$ cat src/rtl/input_fifo_credit.sv
// Per-input flit buffer for a credit-based router: FWFT head flit toward the crossbar,
// one pop per allocator grant, and one registered credit pulse returned upstream per pop.
module input_fifo_credit #(
  parameter int DATA_WIDTH = 32,
  parameter int DEPTH      = 4
) (
  input  logic                  clk,
  input  logic                  reset,
  input  logic [DATA_WIDTH-1:0] RX,
  input  logic                  valid_in,
  input  logic                  read_en_N,
  input  logic                  read_en_E,
  input  logic                  read_en_W,
  input  logic                  read_en_S,
  input  logic                  read_en_L,
  output logic [DATA_WIDTH-1:0] Data_out,
  output logic                  empty,
  output logic                  full,
  output logic                  credit_out,
  output logic                  overflow_err
);

  localparam int PTR_W = $clog2(DEPTH);
  localparam int CNT_W = PTR_W + 1;
  localparam logic [CNT_W-1:0] FULL_CNT = CNT_W'(DEPTH);

  logic [DATA_WIDTH-1:0] mem_q [DEPTH];
  logic [PTR_W-1:0]      rd_ptr_q, rd_ptr_d;
  logic [PTR_W-1:0]      wr_ptr_q, wr_ptr_d;
  logic [CNT_W-1:0]      count_q, count_d;
  logic                  credit_q;
  logic                  overflow_q;

  logic rd_req;
  logic do_read;
  logic do_write;

  // Several grants aimed at this input in one cycle still pop only one flit.
  assign rd_req   = read_en_N | read_en_E | read_en_W | read_en_S | read_en_L;
  assign empty    = (count_q == '0);
  assign full     = (count_q == FULL_CNT);
  assign do_read  = rd_req & ~empty;
  assign do_write = valid_in & ~full;

  assign Data_out     = mem_q[rd_ptr_q];
  assign credit_out   = credit_q;
  assign overflow_err = overflow_q;

  // NOTE: every variable gets a default first so no path leaves it unassigned (no latch).
  always_comb begin
    rd_ptr_d = rd_ptr_q;
    wr_ptr_d = wr_ptr_q;
    count_d  = count_q;
    if (do_read)  rd_ptr_d = rd_ptr_q + PTR_W'(1);
    if (do_write) wr_ptr_d = wr_ptr_q + PTR_W'(1);
    case ({do_write, do_read})
      2'b10:   count_d = count_q + CNT_W'(1);
      2'b01:   count_d = count_q - CNT_W'(1);
      default: count_d = count_q;
    endcase
  end

  // NOTE: sequential state uses non-blocking assignments so all registers see pre-edge values.
  always_ff @(posedge clk) begin
    if (!reset) begin
      rd_ptr_q   <= '0;
      wr_ptr_q   <= '0;
      count_q    <= '0;
      credit_q   <= 1'b0;
      overflow_q <= 1'b0;
    end else begin
      rd_ptr_q <= rd_ptr_d;
      wr_ptr_q <= wr_ptr_d;
      count_q  <= count_d;
      credit_q <= do_read;
      if (valid_in && full) overflow_q <= 1'b1;
    end
  end

  // NOTE: storage is deliberately not reset; empty qualifies Data_out, so stale slots are harmless.
  always_ff @(posedge clk) begin
    if (do_write) mem_q[wr_ptr_q] <= RX;
  end

endmodule

$ cat config.mk
export PLATFORM = ihp-sg13g2
export DESIGN_NAME = input_fifo_credit
export DESIGN_NICKNAME = d
export VERILOG_FILES = /design/src/rtl/input_fifo_credit.sv
export SDC_FILE = /design/constraint.sdc
export NUM_CORES = 1
export LEC_CHECK = 0
export ABC_AREA = 0
export BUFFER_PORTS_ARGS = -buffer_cell sg13g2_buf_2
export CORE_MARGIN = 20
export CORE_UTILIZATION = 40
export CTS_CLUSTER_SIZE = 5
export DETAILED_ROUTE_END_ITERATION = 12
export PLACE_DENSITY = 0.6
export SYNTH_ARGS = -nofsm -noshare
export SYNTH_HDL_FRONTEND = slang
export SYNTH_SLANG_ARGS = --single-unit
$ cat constraint.sdc
create_clock -name clk -period 3.5 [get_ports clk]
set_input_delay 0.175 -clock clk [delete_from_list [all_inputs] [get_ports clk]]
set_output_delay 0.175 -clock clk [all_outputs]
set_load 0.05 [all_outputs]
## Word level (Yosys, flattened, before mapping)

Memories as Yosys holds them, arrays and structs flattened. A register that Yosys moved wholly into a read port is not among the register bits.
Index checks and enable logic that the tools add are counted.

| storage, ports and cells | value |
|---|---|
| register bits | 9 |
| bits in writable memories | 128 |
| input bits | 40 |
| output and inout bits | 36 |
| logic and storage cells | 29 |
| memories kept | 1 |

| cells by class | value |
|---|---|
| $add $sub $neg | 4 |
| equal/unequal tests | 3 |
| mux-type cells | 5 |
| bitwise logic cells | 8 |
| reduce and logical (&&, ||, !) cells | 3 |

Memory list:

| memory | words | bits a word | read ports | clocked after Yosys merged registers in | wr ports | line | RTL |
|---|---|---|---|---|---|---|---|
| mem_q | 4 | 32 | 1 | 1 | 1 | 27 | `logic [DATA_WIDTH-1:0] mem_q [DEPTH];` |

Operators by type and width:

| cell | number |
|---|---|
| case mux 3 bit (2 select lines) | 1 |
| adder 2 x 1 -> 2 bit (second input constant) | 2 |
| two-way mux 2 bit | 2 |
| bitwise OR 1 bit | 4 |
| adder 3 x 1 -> 3 bit (second input constant) | 1 |
| == test 3 bit (second input constant) | 1 |
| zero test 3 bit | 1 |
| subtractor 3 x 1 -> 3 bit (second input constant) | 1 |
| bitwise AND 1 bit | 2 |
| == test 2 x 1 -> 1 bit (second input constant) | 1 |
| == test 2 bit (second input constant) | 1 |
| two-way mux 1 bit | 2 |
| NOT 1 bit | 2 |
| nonzero test 2 bit | 1 |
| logical AND 1 bit | 1 |

## Logic depth before layout (Yosys ltp)

Gate-level depths: netlist of run 1.

| logic depth | value |
|---|---|
| word-level depth | 7 |
| depth in mapped cells | 7 |
| mapped depth without buffers | 4 |

## Least setup slack after synthesis of run 1

Ideal clock, no wire load.

| timing | value |
|---|---|
| kind | reg2reg |
| from | reg count_q[0] |
| to | reg (tool-made name) |
| setup time | 123 ps |
| arrival | 1,206 ps |
| required time | 3,377 ps |
| slack | 2,171 ps |
| cell stages (with the launch flop) | 6 |
| path buffers | 1 |
| clock period less this slack | 1,329 ps |
| path through | dfrbpq_1 -> buf_16 -> nor3_1 -> a21oi_1 -> nand2_1 -> mux2_1 |

RTL lines:

| element | line | RTL |
|---|---|---|
| start: declaration | 30 | `logic [CNT_W-1:0] count_q, count_d;` |
| start signal: assignment | 74 | `count_q <= count_d;` |

==> summary.txt, run 1 <==
Status: finished, violations left
Failing checks: fanout limit
RD Place Congestion: 0.497
Hpwl dp: 14,100 µm
Hold Violations, Final: 0
CTS tree: built
Hold Path Origin: RX[5]
Max-cap violations: 0
N_taps: 0
Total CTS buffers: 49
VDD IR max: 2830 µV
Initial antenna violation count: 0
Worst R2R Start: count_q[0]
H-tree levels: 5
CP Class: reg -> out
Pre-CTS WS: 1.74 ns
Via density: 5.44
Crit path required time: 3.32 ns
R2r endpoint: mem_q[3][11]
Fin crit share: 0.583
Register bit count reported by yosys: 139
Worst hold endpoint: mem_q[3][5]
Cell Pwr Density: 387 nW/µm²
RSZ-0062 raised after global routing: no
Synth Flop Type: dfrbpq_1
Setup Skew: 0.00353 ns
Worst-Margin Slew: 0.384 ns
Max-fanout violation count: 1
Lkg Pwr: 910 nW
Grt ovf: 0
Slew Limit Fails: 0
Crit end category: output pin
Commonest cells after routing, fill and taps aside: dfrbpq_1 (139), tiehi (139), mux2_1 (123), buf_2 (76), buf_8 (33)
CTS root buf: buf_8
Post-CTS setup repair buffer count: 0
Latest clock arrival within the worst-skew pair: 0.37 ns
Cell area after synthesis: 11,400 µm²
Post-detailed-route count of antenna-violating nets: 0
Initial Util: 0.416
Port Buffers: 75
Worst min-delay path class: in -> reg
CP Max Fanout: 8
GR Util All Layers: 0.0621
Area grow syn2layout: 27.3%
Pin count of the biggest net entering global routing: 17
Layout cell share with drive strength beyond 1: 0.204
Tmin final: 2.04 ns
CP Launch Type: flip-flop
Row count: 43
Hold depth: 2
Mean Syn Cell Area: 29.4 µm²
Global-route wire length before repair: 30,000 µm
DRC Markers: 0
Vias in the first global route: 4,266
Drt first-iter violations: 70
Post-synthesis sequential area ratio: 0.598
NumNets Final: 699
Die area: 43,500 µm²
Clock sinks: 139
Post-synthesis cell count: 387
Setup ws final: 1.46 ns
Drt total wl: 19,200 µm
PnR Total Power: 5.60 mW
Die Ht: 209 µm
Worst-path clk slew: 0.03 ns
DR vias: 3,637
Synth Warn #: 1
Ports: 76
Final setup viols: 0
Rel. slew slack: 0.847
Setup TNS Final: 0 ns
Core area: 27,400 µm²
Post-synthesis cell type count: 29
Register-to-Register Path Depth: 7
Fill cell count: 1,454
F_max: 490 MHz
Chip width: 209 µm
Worst-case clock buffer depth: 3
DR WL/cell: 28.7 µm
R2R setup slack: 1.79 ns
Drt pass-1 iters: 4
N_diodes: 0
Critical Path AT: 1.87 ns
-- kinds of logic after synthesis --
family	Yosys count	synth area share
buffers and inverters	31	0.0400
other	1	0.000638
muxes	161	0.314
xor gates and xnor gates	2	0.00255
DFF	139	0.598
and+or+nand+nor	38	0.0325
AOI/OAI and AO/OA	15	0.0123
-- worst max-delay path by stage --
stage                from      endpoint  depth (start not counted)
2_1_floorplan  count_q[0]     flip-flop                          5
3_3_place_gp   count_q[0]  mem_q[3][15]                          7
3_5_place_dp   count_q[0]  mem_q[3][11]                          7
4_1_cts         flip-flop   Data_out[2]                          4
5_1_grt         flip-flop   Data_out[2]                          4
6_report        flip-flop   Data_out[2]                          4
-- through the flow --
stage	utilization	std cells	instance area, µm²	hold slack [ns]
after global placement	0.469	603	12800	0.279
after floorplan	-	525	12400	0.262
after detailed placement	0.469	603	12800	0.280
final	0.529	668	14500	0.0263
after global routing	0.529	668	14500	0.00170
after CTS	0.527	664	14400	0.00137
-- cell usage after synthesis (4+ instances only) --
| cell | n | area, µm² |
|---|---|---|
| inv_1 | 5 | 27.2 |
| a21oi_1 | 5 | 45.4 |
| nor3_2 | 4 | 65.3 |
| buf_8 | 10 | 236 |
| dfrbpq_1 | 139 | 6810 |
| mux4_1 | 32 | 1220 |
| nor2_1 | 12 | 87.1 |
| o21ai_1 | 9 | 81.6 |
| buf_4 | 4 | 58.1 |
| mux2_1 | 123 | 2230 |
| buf_2 | 5 | 45.4 |
| buf_1 | 6 | 43.5 |
| mux2_2 | 6 | 120 |
| nand2_1 | 4 | 29.0 |
| nand3_1 | 4 | 36.3 |
-- layer usage --
metal,part of all wire,routed length [µm],GRT usage,up-vias
Metal1,-,-,-,1998
Metal3,0.45,8730,0.105,22
Metal5,0,0,0,-
Metal2,0.54,10400,0.147,1617
Metal4,0.0046,89,0,0
-- area by class of cell --
type                    count  area [µm²]  area share
tie cells                 139        1010      0.0696
multi-input cells         216        4110       0.284
clock buffers              49        1500       0.104
flip-flops and latches    139        6810       0.470
inverters                   5        27.2     0.00188
clock inverters            11        59.9     0.00413
repair buffers            109         974      0.0672
-- sequential cells by signal, summed over array words and instances (netlist names), named ones only --
register and count:
count_q 3, credit_out 1, mem_q 128, overflow_err 1, rd_ptr_q 2, wr_ptr_q 2
-- report_power, final --
group	internal, mW	switching [mW]
clock network	1.36	0.568
registers	2.74	0.160
logic	0.415	0.362
total	4.51	1.09
-- repair_timing --
item | in CTS | in global routing
endpoints found under the hold margin | 1 | 4
gates resized for setup | 0 | 0
hold buffers | 1 | 4
-- worst max-delay path: stages, from the launching register on --
cell	delay, ns
dfrbpq_1	0.41
buf_2	0.30
buf_1	0.33
mux4_1	0.31
buf_2	0.14
Note: power is estimated with default switching activity, not from simulation.
==> run 2, diff against run 1 <==
clock period = 2 ns   (was 3.5 ns; I/O delays follow)
==> run 2 against run 1 <==
Against the previous run: the run still ends with fanout limit unresolved; global-route usage hardly changed; final cell count is 4.8% higher; power increased by 76%; clock-buffer cell count is the same.
==> summary.txt, run 2 (synthesis gave the netlist of run 1 again) <==
N_taps: 0
Critical Path AT: 1.62 ns
Clock sinks: 139
RSZ-0062 raised after global routing: no
N_diodes: 0
Cell Pwr Density: 654 nW/µm²
Slew Limit Fails: 0
Net Switching: 1.91 mW
Fill cell count: 1,395
Pin count of the biggest net entering global routing: 17
Final setup viols: 0
Internal power: 7.94 mW
CTS root buf: buf_8
Tmin final: 1.72 ns
Rel. slew slack: 0.810
DR vias: 3,728
Vias in the first global route: 4,348
Worst-Margin Slew: 0.475 ns
H-tree levels: 5
CP Max Fanout: 6
Area of the multi-input gates: 4110 µm²
Global-route wire length before repair: 30,300 µm
Hold Violations, Final: 0
Setup TNS Final: 0 ns
DR WL/cell: 27.8 µm
Initial antenna violation count: 0
Fin util: 0.550
Row count: 43
DRC Markers: 0
Most flops, register: mem_q
Crit path largest cell delay: 0.35 ns
Drt pass-1 iters: 4
Clock power share: 0.343
Area grow syn2layout: 32.2%
Post-CTS setup repair buffer count: 0
CTS tree: built
Worst min-delay path class: in -> reg
Lkg Pwr: 892 nW
Die Ht: 209 µm
Comb pwr share: 0.144
CP Launch Type: flip-flop
Max-cap violations: 0
Port Buffers: 75
Worst-case clock buffer depth: 3
Ports: 76
Initial Util: 0.416
Grt ovf: 0
Status: finished, violations left
Chip width: 209 µm
Commonest cells after routing, fill and taps aside: dfrbpq_1 (139), tiehi (139), mux2_1 (123), buf_2 (82)
Failing checks: fanout limit
Via density: 5.33
Slowest-stage cell, CP: dfrbpq_1
Sequential Power Share: 0.514
Switching Fraction: 0.194
F_max: 581 MHz
Hpwl dp: 14,200 µm
Max-fanout violation count: 1
VDD IR max: 8430 µV
Setup Skew: 0.0214 ns
GR Util All Layers: 0.0623
Crit path required time: 1.90 ns
Post-detailed-route count of antenna-violating nets: 0
NumNets Final: 731
Drt total wl: 19,500 µm
CP Class: reg -> out
Worst-path clk slew: 0.03 ns
RD Place Congestion: 0.495
Latest clock arrival within the worst-skew pair: 0.38 ns
Max FFs per register: 128
Drt first-iter violations: 91
Total CTS buffers: 49
Largest registers: mem_q x128, count_q x3
Reg area: 6810 µm²
Crit end category: output pin
Layout cell share with drive strength beyond 1: 0.211
Fin crit share: 0.861
CP most frequent cell: buf_1
Core area: 27,400 µm²
Die area: 43,500 µm²
CP Cell Sequence: buf_1 > buf_1 > mux4_1 > buf_2
-- run 2: cell count changes in the layout (fill, tap and decap cells not counted) --
cell           previous run  this run
buf_1                    28        19
buf_2                    76        82
buf_4                     0         5
buf_8                    33        34
dlygate4sd3_1             5        34
-- run 2: metal layers --
layer / track usage / routed length (µm) / vias to the layer above
Metal1: - / - / 2052
Metal3: 0.105 / 8950 / 16
Metal5: 0 / 0 / -
Metal4: 0 / 33 / 0
Metal2: 0.148 / 10500 / 1660
-- run 2: what timing repair did --
item                                    in CTS  in global routing
endpoints found under the hold margin      135                  0
hold buffers                                34                  0
gates resized for setup                      0                  0
endpoints found under the setup margin       0                  0
-- run 2: final timing paths --
check / slack, ns / from / endpoint / cells past startpoint
worst max-delay path: 0.28 / flip-flop / Data_out[6] / 4
worst min-delay path: 0.11 / read_en_N / count_q[0] / 5
worst max register to register: 0.55 / count_q[2] / mem_q[2][17] / 5
worst min register to register: 0.28 / overflow_err / overflow_err / 2
-- run 2: worst max-delay path, delay by kind of cell, from the launching register on --
| family | cells | cell delay, ns |
|---|---|---|
| buffers and inverters | 3 | 0.62 |
| DFF | 1 | 0.35 |
| muxes | 1 | 0.30 |
-- run 2: power groups by stage --
stage          clock network (mW)  logic, mW  registers [mW]
2_1_floorplan                   0       1.13            4.97
3_3_place_gp                    0       1.37            5.08
3_5_place_dp                    0       1.38            5.09
4_1_cts                      3.42       1.44            5.07
5_1_grt                      3.57       1.52            5.13
6_report                     3.37       1.41            5.06
-- run 2: stage by stage --
step	cells	power, mW	instance area (µm²)	setup slack, ns	hold WS, ns
2_1_floorplan	525	6.11	12400	0.671	0.187
3_3_place_gp	606	6.45	12900	0.560	0.275
3_5_place_dp	606	6.47	12900	0.502	0.280
4_1_cts	700	9.92	15100	0.235	0.0847
5_1_grt	700	10.2	15100	0.186	0.127
6_report	700	9.85	15100	0.279	0.110
-- run 2: final cells by class --
class | instances | area share
Sequential cell | 139 | 0.452
Multi-Input combinational cell | 216 | 0.273
Timing Repair Buffer | 141 | 0.102
Clock buffer | 49 | 0.0999
Tie cell | 139 | 0.0670
Clock inverter | 11 | 0.00398
Inverter | 5 | 0.00181
